[config.mk]
export PLATFORM = asap7
export DESIGN_NAME = serial_frame_tx
export DESIGN_NICKNAME = d
export VERILOG_FILES = /design/src/rtl/serial_frame_tx_pkg.sv /design/src/rtl/serial_frame_tx_bit_timer.sv /design/src/rtl/serial_frame_tx.sv
export SDC_FILE = /design/constraint.sdc
export NUM_CORES = 1
export LEC_CHECK = 0
export BUFFER_PORTS_ARGS = -buffer_cell BUFx2_ASAP7_75t_R
export CAP_MARGIN = 20
export CORE_MARGIN = 1.5
export CORE_UTILIZATION = 45
export CORNER = WC
export DETAILED_ROUTE_END_ITERATION = 8
export PLACE_DENSITY = 0.66
export SYNTH_ARGS = -nofsm -noshare
export SYNTH_HDL_FRONTEND = slang
export SYNTH_SLANG_ARGS = --single-unit
[constraint.sdc]
# times in ps, capacitances in fF
create_clock -name inClk -period 525 [get_ports inClk]
set_input_delay 0 -clock inClk [delete_from_list [all_inputs] [get_ports inClk]]
set_output_delay 0 -clock inClk [all_outputs]
set_load 10 [all_outputs]
[src/rtl/serial_frame_tx_pkg.sv]
// Shared types and constants for the serial frame transmitter.
// State encoding, line levels and a counter-width helper.
package serial_frame_tx_pkg;

  typedef enum logic [1:0] {
    IDLE  = 2'd0,
    START = 2'd1,
    DATA  = 2'd2,
    STOP  = 2'd3
  } tx_state_e;

  localparam logic LINE_IDLE = 1'b1;
  localparam logic START_BIT = 1'b0;
  localparam logic STOP_BIT  = 1'b1;

  // Width needed to count n distinct values, never narrower than one bit.
  function automatic int unsigned cnt_width(input int unsigned n);
    return (n > 1) ? $clog2(n) : 1;
  endfunction

endpackage

[src/rtl/serial_frame_tx_bit_timer.sv]
// Per-bit cycle timer: counts CLKS_PER_BIT cycles and strobes bit_end on the last one.
// Counts down from 0 -> CLKS_PER_BIT-1 -> ... -> 0, so each bit spans exactly CLKS_PER_BIT cycles.
module serial_frame_tx_bit_timer
  import serial_frame_tx_pkg::*;
#(
  parameter int unsigned CLKS_PER_BIT = 4
) (
  input  logic clk,
  input  logic rst,
  input  logic clear,
  input  logic enable,
  output logic bit_end
);

  localparam int unsigned CW = cnt_width(CLKS_PER_BIT);
  localparam logic [CW-1:0] LAST = CW'(CLKS_PER_BIT - 1);

  logic [CW-1:0] cnt_q;
  logic [CW-1:0] cnt_d;

  always_comb begin
    cnt_d   = (cnt_q == '0) ? LAST : cnt_q - CW'(1);
    bit_end = enable && (cnt_d == '0);
  end

  always_ff @(posedge clk) begin
    if (rst || clear) begin
      cnt_q <= '0;
    end else if (enable) begin
      cnt_q <= cnt_d;
    end
  end

endmodule

[src/rtl/serial_frame_tx.sv]
// Parallel-to-serial frame transmitter: start bit, DATA_W data bits LSB-first, stop bit.
// Each bit is held CLKS_PER_BIT cycles; all outputs except outReady are registered.
module serial_frame_tx
  import serial_frame_tx_pkg::*;
#(
  parameter int unsigned DATA_W       = 8,
  parameter int unsigned CLKS_PER_BIT = 4
) (
  input  logic              inClk,
  input  logic              inRst,
  input  logic [DATA_W-1:0] inData,
  input  logic              inValid,
  output logic              outReady,
  output logic              outTx,
  output logic              outBusy,
  output logic              outDone
);

  localparam int unsigned BW = cnt_width(DATA_W);
  localparam logic [BW-1:0] LAST_BIT = BW'(DATA_W - 1);

  tx_state_e         state_q;
  logic [DATA_W-1:0] shreg_q;
  logic [DATA_W-1:0] shreg_shifted;
  logic [BW-1:0]     bit_idx_q;
  logic              tx_q;
  logic              busy_q;
  logic              done_q;
  logic              accept;
  logic              bit_end;

  assign outReady      = (state_q == IDLE);
  assign accept        = inValid && outReady;
  assign shreg_shifted = shreg_q >> 1;

  serial_frame_tx_bit_timer #(
    .CLKS_PER_BIT(CLKS_PER_BIT)
  ) u_bit_timer (
    .clk    (inClk),
    .rst    (inRst),
    .clear  (accept),
    .enable (busy_q),
    .bit_end(bit_end)
  );

  // The line level is registered one step ahead: each transition loads the level
  // for the bit that starts on the following cycle.
  always_ff @(posedge inClk) begin
    if (inRst) begin
      state_q   <= IDLE;
      shreg_q   <= '0;
      bit_idx_q <= '0;
      tx_q      <= LINE_IDLE;
      busy_q    <= 1'b0;
      done_q    <= 1'b0;
    end else begin
      done_q <= 1'b0;
      unique case (state_q)
        IDLE: begin
          tx_q <= LINE_IDLE;
          if (accept) begin
            shreg_q   <= inData;
            bit_idx_q <= '0;
            tx_q      <= START_BIT;
            busy_q    <= 1'b1;
            state_q   <= START;
          end
        end
        START: begin
          if (bit_end) begin
            tx_q    <= shreg_q[0];
            state_q <= DATA;
          end
        end
        DATA: begin
          if (bit_end) begin
            if (bit_idx_q == LAST_BIT) begin
              tx_q    <= STOP_BIT;
              state_q <= STOP;
            end else begin
              shreg_q   <= shreg_shifted;
              bit_idx_q <= bit_idx_q + BW'(1);
              tx_q      <= shreg_shifted[0];
            end
          end
        end
        STOP: begin
          if (bit_end) begin
            tx_q    <= LINE_IDLE;
            busy_q  <= 1'b0;
            done_q  <= 1'b1;
            state_q <= IDLE;
          end
        end
        default: begin
          state_q <= IDLE;
        end
      endcase
    end
  end

  assign outTx   = tx_q;
  assign outBusy = busy_q;
  assign outDone = done_q;

endmodule

==> results of run 1 <==
synth_stat cells (2+ instances only):
master | instances | area [µm²]
INVx1_ASAP7_75t_R | 19 | 0.831
DFFHQNx1_ASAP7_75t_R | 18 | 5.25
OA21x2_ASAP7_75t_R | 15 | 1.53
AND3x1_ASAP7_75t_R | 10 | 0.875
OA211x2_ASAP7_75t_R | 8 | 0.933
AND2x2_ASAP7_75t_R | 7 | 0.612
BUFx6f_ASAP7_75t_R | 7 | 1.02
OR4x1_ASAP7_75t_R | 7 | 0.714
BUFx2_ASAP7_75t_R | 5 | 0.365
NOR2x1_ASAP7_75t_R | 4 | 0.350
OR3x1_ASAP7_75t_R | 4 | 0.350
OAI21x1_ASAP7_75t_R | 3 | 0.350
AND4x1_ASAP7_75t_R | 2 | 0.204
AOI211x1_ASAP7_75t_R | 2 | 0.350
AOI21x1_ASAP7_75t_R | 2 | 0.233
OR2x2_ASAP7_75t_R | 2 | 0.175
XNOR2x2_ASAP7_75t_R | 2 | 0.321
metrics by stage:
stage          hold slack (ps)  instances  utilization (%)
5_1_grt                   12.3        181             52.1
3_3_place_gp              35.2        170             49.6
3_5_place_dp              36.0        170             49.6
2_1_floorplan             23.9        124                -
6_report                  14.1        181             52.1
4_1_cts                   13.2        181             52.1
registers in the layout, summed over array words and instances, names as in the netlist:
register           cells
bit_idx_q              3
outTx                  1
state_q                2
outDone                1
shreg_q                8
u_bit_timer.cnt_q      2
outBusy                1
layer usage:
| layer | vias to the layer above | global-route usage [%] | wire length [µm] |
|---|---|---|---|
| M7 | - | 0 | 0 |
| M5 | 0 | 1.79 | 11 |
| M4 | 15 | 1.53 | 26 |
| M6 | 0 | 0 | 0 |
| M3 | 55 | 8.68 | 130 |
| M2 | 552 | 10.1 | 104 |
| M1 | 451 | - | - |
worst min-delay path by stage:
stage,startpoint,endpoint
floorplan,inValid,outTx
global placement,inRst,outBusy
detailed placement,inRst,outBusy
CTS,inRst,outDone
global route,inData[7],shreg_q[7]
finish,inData[0],shreg_q[0]
critical path, stage by stage (launching register included):
cell and delay (ps):
DFFHQNx1_ASAP7_75t_R 153, NOR2x1_ASAP7_75t_R 49, AO221x1_ASAP7_75t_R 96, NOR2x1_ASAP7_75t_R 58, OA211x2_ASAP7_75t_R 55
logic make-up (layout without fill, tap and decap cells):
family / count (synthesis) / count (layout) / share of synthesized area, %
simple gates: 37 / 37 / 21.9
compound gates: 34 / 34 / 26.5
buf+inv: 33 / 48 / 15.4
flops: 18 / 18 / 34.1
xor+xnor: 2 / 2 / 2.09
final cells by class:
cell class / instances / share of cell area (%)
clock buffer: 4 / 1.95
inverter: 21 / 5.67
multi-input combinational: 73 / 45.1
sequential: 18 / 30.5
tap: 42 / 7.11
timing repair buffer: 23 / 9.73
timing repair:
item                                    4_1_cts  5_1_grt
endpoints found under the hold margin         9        0
resized for setup                             0        0
hold buffers                                  7        0
endpoints found under the setup margin        0        0
report_power, final:
part           internal (W)  leakage [nW]  switching [W]  total [W]
combinational    0.00000666           142     0.00000758  0.0000144
sequential        0.0000341          49.3     0.00000104  0.0000352
clock            0.00000729          4.71      0.0000100  0.0000173
==> run summary, run 1 <==
critical register-to-register path startpoint - state_q[1]
buffer depth of the longest clock path - 2
data required time at the worst endpoint - 572 ps
GRT Overall Usage - 4.54%
overall die area - 78.3 µm²
max-cap violation count - 0
path type of the worst min-delay path - input port to flop
final setup TNS - 0 ps
count of H-tree levels built during CTS - 1
sink count of the clock tree - 18
Seq. cell area - 5.25 µm²
fraction of layout cells with a size suffix above 1 - 46.0%
routability cong. - 0.470
count of final max-slew check failures - 0
Worst R2R Setup Slack - 91 ps
ports placed on the boundary - 15
area of combinational cells with multiple inputs - 7.77 µm²
total clock buffers created by CTS - 3
data arrival at the endpoint of the critical path - 481 ps
Crit Path Class - flop to flop
final number of setup-violating endpoints - 0
commonest non-fill, non-tap cells in the layout - 26 x BUFx2_ASAP7_75t_R, 19 x INVx1_ASAP7_75t_R, 18 x DFFHQNx1_ASAP7_75t_R
final worst path period share - 82.7%
number of core rows - 21
DP Area - 16.4 µm²
worst-case setup margin in the final layout - 90.9 ps
wire length reported by the detailed router - 273 µm
Detailed Place HPWL - 207 µm
Synthesized Nets - 135
maximum fanout encountered on the critical timing path - 13
Post-Syn Area per Cell - 0.124 µm²
clock-pin slew of the registers on the worst-case setup and hold paths - 50 ps
area of the mapped netlist - 15.4 µm²
number of nets in the layout - 151
insertion delay of the later-clocked pin in the worst-skew pair - 67 ps
highest achievable clock rate - 2300 MHz
Worst Max-Slew Pin Slew - 164 ps
final-layout fill cell count - 169
unrepaired setup endpoints after global routing - no
Chip Width - 8.85 µm
first-pass GRT wire length - 459 µm
r2r worst-path depth - 4
Via density - 5.93
core box area - 33.1 µm²
startpoint of the most critical setup path - state_q[1]
routed wirelength normalized by instance count - 1.51 µm
post-CTS setup-driven buffer insertion count - 0
master cell of the clock root buffer - BUFx2_ASAP7_75t_R
DR DRC count - 0
total power density per cell area - 3880 nW/µm²
crit path time final - 434 ps
Yosys Warn Count - 1
static leakage - 196 nW
Max IR drop VDD - 2.16 mV
Vias - 1073
clock skew after layout - 5.74 ps
crit path capture - shreg_q[1]
prevailing post-synth register cell - DFFHQNx1_ASAP7_75t_R
area growth from synthesis to layout - 12.0%
worst slew margin relative to its limit - 48.9%
post-route antenna net violation count - 0
total power draw - 0.0000669 W
final antenna diode count - 0
final standard cell area without fillers - 17.2 µm²
fraction of registers with async set/reset - 0%
Netlist cell types - 24
y dimension of the die - 8.85 µm
vias in the first global route - 1030
most common cell after layout, fill and taps aside - BUFx2_ASAP7_75t_R
FF+latch count, synth - 18
Worst Setup Start Kind - flop
Cells after Synth - 124
sequential element share of the synthesized area - 34.1%
DRC marker count from the first detailed-route iteration - 44
Hold Vio Cnt, Final - 0
hold path cells - 5
post-place setup slack - 102 ps
first-pass iteration count of the detailed router - 3
Initial Utilization - 46.5%
number of I/O port buffers - 14
result of the run - finished clean
residual overflow from global routing - 0
element type at the critical path end - flop
worst reg2reg endpoint - shreg_q[1]
maximum number of pins on one net before global-route repair - 14
CTS tree - built
Note: power is estimated with default switching activity, not from simulation.
==> run 2: changes to the inputs <==
==> constraint.sdc (replaced) <==
# times in ps, capacitances in fF
create_clock -name inClk -period 440 [get_ports inClk]
set_input_delay 0 -clock inClk [delete_from_list [all_inputs] [get_ports inClk]]
set_output_delay 0 -clock inClk [all_outputs]
set_load 10 [all_outputs]
==> run 2 against run 1 <==
Largest power group unchanged; critical endpoint is now shreg_q[5]; sequential power grew 19%; clock power fell by 6%; register-to-register slack got worse by 46 ps.
==> run summary, run 2 (synthesized netlist as in run 1, its figures left out) <==
Vias - 1104 (+2.9%)
final number of setup-violating endpoints - 0 (unchanged)
DP Area - 16.5 µm² (+0.89%)
Worst R2R Setup Slack - 45 ps (-46 ps)
result of the run - finished clean
Largest register FFs - 8 (unchanged)
clock-pin slew of the registers on the worst-case setup and hold paths - 45 ps (-5 ps)
static leakage - 196 nW (+0.41%)
max-cap violation count - 0 (unchanged)
final-layout fill cell count - 189 (+12%)
final worst path period share - 89.8% (+7.1 points)
path type of the worst min-delay path - input port to flop
final antenna diode count - 0 (unchanged)
worst slew margin relative to its limit - 57.3% (+8.5 points)
total power density per cell area - 4380 nW/µm² (+13%)
wire length reported by the detailed router - 274 µm (+0.37%)
M2 layer wirelength in the final routing - 109 µm (+4.8%)
sink count of the clock tree - 18 (unchanged)
Worst Setup Start Kind - flop
number of nets in the layout - 153 (+1.3%)
maximum number of pins on one net before global-route repair - 13 (-1)
count of final max-slew check failures - 0 (unchanged)
count of H-tree levels built during CTS - 1 (unchanged)
data arrival at the endpoint of the critical path - 458 ps (-23 ps)
vias in the first global route - 1041 (+1.1%)
Switching Fraction - 27.9% (+0.085 points)
hold path cells - 5 (unchanged)
Crit Path Class - flop to flop
Chip Width - 8.85 µm (unchanged)
design internal power - 0.0000543 W (+13%)
clock power share - 21.6% (-4.3 points)
register with the most flip-flops - shreg_q
Detailed Place HPWL - 208 µm (+0.68%)
startpoint of the most critical setup path - state_q[1]
data required time at the worst endpoint - 503 ps (-69 ps)
Worst Max-Slew Pin Slew - 136 ps (-27.1 ps)
most common cell after layout, fill and taps aside - BUFx2_ASAP7_75t_R
switching power total - 0.0000211 W (+14%)
routed wl M3 - 132 µm (+1.5%)
routability cong. - 0.474 (+0.74%)
commonest non-fill, non-tap cells in the layout - 28 x BUFx2_ASAP7_75t_R, 19 x INVx1_ASAP7_75t_R, 18 x DFFHQNx1_ASAP7_75t_R
total clock buffers created by CTS - 3 (unchanged)
element type at the critical path end - flop
CTS tree - built
routed wirelength normalized by instance count - 1.51 µm (-0.19%)
DR DRC count - 0 (unchanged)
Max IR drop VDD - 3.46 mV (+60%)
overall die area - 78.3 µm² (unchanged)
clock skew after layout - 4.98 ps (-0.757 ps)
Initial Utilization - 46.5% (unchanged)
final core utilization - 52.2% (+0.088 points)
master cell of the clock root buffer - BUFx2_ASAP7_75t_R
combinational power share - 22.9% (+1.4 points)
M4 wirelength from detailed routing - 21 µm (-19%)
highest achievable clock rate - 2530 MHz (+9.9%)
y dimension of the die - 8.85 µm (unchanged)
list of cells traversed by the critical path - NOR2x1, AO221x1, NOR2x1, OA211x2
most common cell type on the critical path - NOR2x1_ASAP7_75t_R
post-CTS setup-driven buffer insertion count - 0 (unchanged)
number of I/O port buffers - 14 (unchanged)
insertion delay of the later-clocked pin in the worst-skew pair - 65 ps (-2 ps)
DRC marker count from the first detailed-route iteration - 18 (-59%)
number of core rows - 21 (unchanged)
area growth from synthesis to layout - 12.2%
capture endpoint of the worst hold path - outDone
final standard cell area without fillers - 17.3 µm² (+0.17%)
post-route antenna net violation count - 0 (unchanged)
biggest regs - shreg_q (8), bit_idx_q (3)
area of combinational cells with multiple inputs - 7.77 µm² (unchanged)
first-pass iteration count of the detailed router - 2 (-1)
ports placed on the boundary - 15 (unchanged)
Via density - 6.07 (+2.3%)
GRT Overall Usage - 4.50% (-0.037 points)
worst reg2reg endpoint - shreg_q[5]
unrepaired setup endpoints after global routing - no
final setup TNS - 0 ps (unchanged)
fraction of layout cells with a size suffix above 1 - 46.4% (+0.39 points)
first-pass GRT wire length - 457 µm (-0.44%)
critical register-to-register path startpoint - state_q[1]
crit path time final - 395 ps (-39.0 ps)
maximum single-stage delay on the critical path - 118 ps (-35 ps)
Seq. cell area - 5.25 µm² (unchanged)
part of the total power dissipated in sequential elements - 55.5% (+2.9 points)
Hold Vio Cnt, Final - 0 (unchanged)
worst hold start - inRst
maximum fanout encountered on the critical timing path - 12 (-1)
core box area - 33.1 µm² (unchanged)
residual overflow from global routing - 0 (unchanged)
worst hold slack - 15.2 ps (+1.12 ps)
r2r worst-path depth - 4 (unchanged)
Critical Path Slowest Stage Cell - DFFHQNx1_ASAP7_75t_R
buffer depth of the longest clock path - 2 (unchanged)
run 2: worst max path at each step:
stage	endpoint	slack [ps]	cells after the start
detailed placement	shreg_q[1]	58	4
global route	shreg_q[1]	30	4
global placement	shreg_q[3]	64	4
finish	shreg_q[5]	45	4
CTS	shreg_q[5]	48	4
floorplan	shreg_q[3]	61	6
run 2: through the flow:
stage | instances | setup WS (ps) | total power (W)
floorplan | 124 | 60.6 | 0.0000598
global placement | 172 | 64.1 | 0.0000600
detailed placement | 172 | 57.9 | 0.0000601
CTS | 182 | 48.1 | 0.0000763
global route | 182 | 29.6 | 0.0000781
finish | 182 | 44.9 | 0.0000757
run 2: worst max-delay path, delay by kind of cell, from the launching register on:
kind	cells	cell delay, ps
compound gates	2	164
flops	1	118
simple gates	2	110
run 2: metal layers:
layer	vias to the layer above	track usage [%]	share of wire (%)
M1	454	-	-
M2	579	9.74	40
M3	59	8.84	48
M4	12	2.06	7.7
M5	0	1.25	3.6
M6	0	0	0
M7	-	0	0
run 2: power groups by stage:
stage	combinational, W	clock (W)	sequential, W
after floorplan	0.0000164	0	0.0000434
after global placement	0.0000164	0	0.0000435
after detailed placement	0.0000166	0	0.0000435
after CTS	0.0000174	0.0000169	0.0000420
after global routing	0.0000182	0.0000179	0.0000421
final	0.0000174	0.0000163	0.0000420
run 2: layout make-up:
| class | instances | share of cell area, % |
|---|---|---|
| multi-input combinational | 73 | 45.0 |
| sequential | 18 | 30.4 |
| timing repair buffer | 25 | 10.6 |
| tap | 42 | 7.09 |
| inverter | 21 | 5.66 |
| clock buffer | 3 | 1.27 |
run 2: timing repair:
action	in CTS	in global routing
hold buffers	7	0
gates resized for setup	0	0
endpoints found under the hold margin	9	0
==> run 3: changes to the inputs <==
--- a/config.mk
+++ b/config.mk
@@ -7,11 +7,13 @@
 export LEC_CHECK = 0
 export BUFFER_PORTS_ARGS = -buffer_cell BUFx2_ASAP7_75t_R
 export CAP_MARGIN = 20
+export CELL_PAD_IN_SITES_DETAIL_PLACEMENT = 2
+export CELL_PAD_IN_SITES_GLOBAL_PLACEMENT = 2
 export CORE_MARGIN = 1.5
-export CORE_UTILIZATION = 45
+export CORE_UTILIZATION = 37
 export CORNER = WC
 export DETAILED_ROUTE_END_ITERATION = 8
-export PLACE_DENSITY = 0.66
+export PLACE_DENSITY = 0.8
 export SYNTH_ARGS = -nofsm -noshare
 export SYNTH_HDL_FRONTEND = slang
 export SYNTH_SLANG_ARGS = --single-unit
==> run 3 against run 2 <==
Die area rose by 14%; clock skew up 1.4 ps; clock power increased by 32%; via count rose by 1.4%; worst hold slack got worse by 2.9 ps; cell count is 3.8% higher; first-iteration DRC count increased by 100%; total power increased by 7.4%; core utilization decreased by 8.0 points; critical path type unchanged; highest routed layer unchanged.
==> run summary, run 3 (synthesized netlist as in run 1, its figures left out) <==
switching power total - 0.0000234 W (+11%)
Vias - 1119 (+1.4%)
data required time at the worst endpoint - 510 ps (+7 ps)
final core utilization - 44.2% (-8.0 points)
clock power share - 26.4% (+4.8 points)
first-pass GRT wire length - 549 µm (+20%)
Largest register FFs - 8 (unchanged)
routed wirelength normalized by instance count - 1.80 µm (+19%)
Switching Fraction - 28.8% (+0.88 points)
final-layout fill cell count - 281 (+49%)
y dimension of the die - 9.45 µm (+6.8%)
max-cap violation count - 0 (unchanged)
GRT Overall Usage - 4.93% (+0.42 points)
most common cell after layout, fill and taps aside - BUFx2_ASAP7_75t_R
clock skew after layout - 6.37 ps (+1.39 ps)
worst slew margin relative to its limit - 55.6% (-1.7 points)
DR DRC count - 0 (unchanged)
result of the run - finished clean
final number of setup-violating endpoints - 0 (unchanged)
core box area - 39.9 µm² (+21%)
routability cong. - 0.486 (+2.6%)
M4 wirelength from detailed routing - 21 µm (unchanged)
unrepaired setup endpoints after global routing - no
Worst Setup Start Kind - flop
Crit Path Class - flop to flop
list of cells traversed by the critical path - NOR2x1, AO221x1, NOR2x1, OA211x2
count of H-tree levels built during CTS - 1 (unchanged)
post-place setup slack - 51.6 ps (-6.31 ps)
final antenna diode count - 0 (unchanged)
combinational power share - 21.7% (-1.2 points)
biggest regs - shreg_q (8), bit_idx_q (3)
number of buffer and inverter stages on the critical path - 0 (unchanged)
number of I/O port buffers - 14 (unchanged)
worst-case setup margin in the final layout - 43.0 ps (-1.82 ps)
element type at the critical path end - flop
total power draw - 0.0000812 W (+7.4%)
overall die area - 89.2 µm² (+14%)
top metal layer carrying routed signals - M5
ports placed on the boundary - 15 (unchanged)
area of combinational cells with multiple inputs - 7.77 µm² (unchanged)
most common cell type on the critical path - NOR2x1_ASAP7_75t_R
first-pass iteration count of the detailed router - 4 (+2)
buffer depth of the longest clock path - 2 (unchanged)
static leakage - 201 nW (+2.4%)
final worst path period share - 90.2% (+0.41 points)
highest achievable clock rate - 2520 MHz (-0.46%)
design internal power - 0.0000576 W (+6.1%)
master cell of the clock root buffer - BUFx2_ASAP7_75t_R
crit path time final - 397 ps (+1.82 ps)
fraction of layout cells with a size suffix above 1 - 47.6% (+1.1 points)
Initial Utilization - 38.5% (-8.0 points)
total power density per cell area - 4610 nW/µm² (+5.1%)
number of core rows - 23 (+9.5%)
insertion delay of the later-clocked pin in the worst-skew pair - 69 ps (+4 ps)
M2 layer wirelength in the final routing - 134 µm (+23%)
CTS tree - built
total clock buffers created by CTS - 3 (unchanged)
register with the most flip-flops - shreg_q
Chip Width - 9.45 µm (+6.8%)
sink count of the clock tree - 18 (unchanged)
maximum single-stage delay on the critical path - 119 ps (about the same)
count of final max-slew check failures - 0 (unchanged)
maximum number of pins on one net before global-route repair - 13 (unchanged)
Worst Max-Slew Pin Slew - 142 ps (+5.49 ps)
Max IR drop VDD - 1.25 mV (-64%)
area growth from synthesis to layout - 14.7%
routed wl M3 - 173 µm (+31%)
part of the total power dissipated in sequential elements - 51.9% (-3.6 points)
number of nets in the layout - 155 (+1.3%)
Critical Path Slowest Stage Cell - DFFHQNx1_ASAP7_75t_R
path type of the worst min-delay path - input port to flop
Via density - 5.92 (-2.4%)
Detailed Place HPWL - 259 µm (+24%)
maximum fanout encountered on the critical timing path - 12 (unchanged)
DRC marker count from the first detailed-route iteration - 36 (+18)
post-route antenna net violation count - 0 (unchanged)
vias in the first global route - 1165 (+12%)
Hold Vio Cnt, Final - 0 (unchanged)
wire length reported by the detailed router - 340 µm (+24%)
commonest non-fill, non-tap cells in the layout - 30 x BUFx2_ASAP7_75t_R, 19 x INVx1_ASAP7_75t_R, 18 x DFFHQNx1_ASAP7_75t_R
residual overflow from global routing - 0 (unchanged)
clock-pin slew of the registers on the worst-case setup and hold paths - 54 ps (+9 ps)
Seq. cell area - 5.25 µm² (unchanged)
final setup TNS - 0 ps (unchanged)
data arrival at the endpoint of the critical path - 467 ps (+9 ps)
kind of cell with the highest combined delay on the critical path - compound AO/OA/AOI/OAI gates
## run 3: changes by cell type in the layout (fill, tap and decap cells not counted)
cell,before,now
BUFx2_ASAP7_75t_R,28,30
BUFx4f_ASAP7_75t_R,0,1
## run 3: repair_timing
action | in CTS | in global routing
resized for setup | 0 | 0
setup buffers | 0 | 0
hold buffers | 8 | 0
hold endpoints to repair | 9 | 0
## run 3: cell type report
cell class / instances / area share, %
clock buffers: 4 / 1.90
inverters: 21 / 5.54
flip-flops and latches: 18 / 29.8
repair buffers: 27 / 11.2
multi-input cells: 73 / 44.0
well taps: 46 / 7.60
## run 3: tightest hold or removal path, cell delays in order
cell                  delay (ps)
BUFx2_ASAP7_75t_R             23
BUFx2_ASAP7_75t_R             27
OA21x2_ASAP7_75t_R            24
AOI21x1_ASAP7_75t_R           12
AOI211x1_ASAP7_75t_R          23
## run 3: layer usage
metal	global-route usage, %	up-vias
M3	10.3	39
M5	1.67	0
M7	0	-
M2	9.93	609
M4	1.93	12
M6	0	0
M1	-	459
## run 3: final timing paths
path	from	endpoint	slack, ps	cells after the start
setup / recovery	state_q[1]	shreg_q[1]	43	4
hold / removal	inData[0]	shreg_q[0]	12	5
setup reg to reg	state_q[1]	shreg_q[1]	43	4
hold reg to reg	bit_idx_q[2]	bit_idx_q[2]	99	1
## run 3: through the flow
step | hold WS, ps | instance area [µm²] | cells
floorplan | 23.9 | 15.4 | 124
global placement | 33.4 | 16.7 | 177
detailed placement | 34.8 | 16.7 | 177
CTS | 13.3 | 17.6 | 189
global route | 11.9 | 17.6 | 189
finish | 12.3 | 17.6 | 189
## run 3: power by group through the flow
stage | Combinational, W | Sequential [W] | Clock, W
global route | 0.0000186 | 0.0000423 | 0.0000225
global placement | 0.0000163 | 0.0000437 | 0
detailed placement | 0.0000166 | 0.0000438 | 0
CTS | 0.0000177 | 0.0000422 | 0.0000214
finish | 0.0000176 | 0.0000421 | 0.0000215
floorplan | 0.0000164 | 0.0000434 | 0
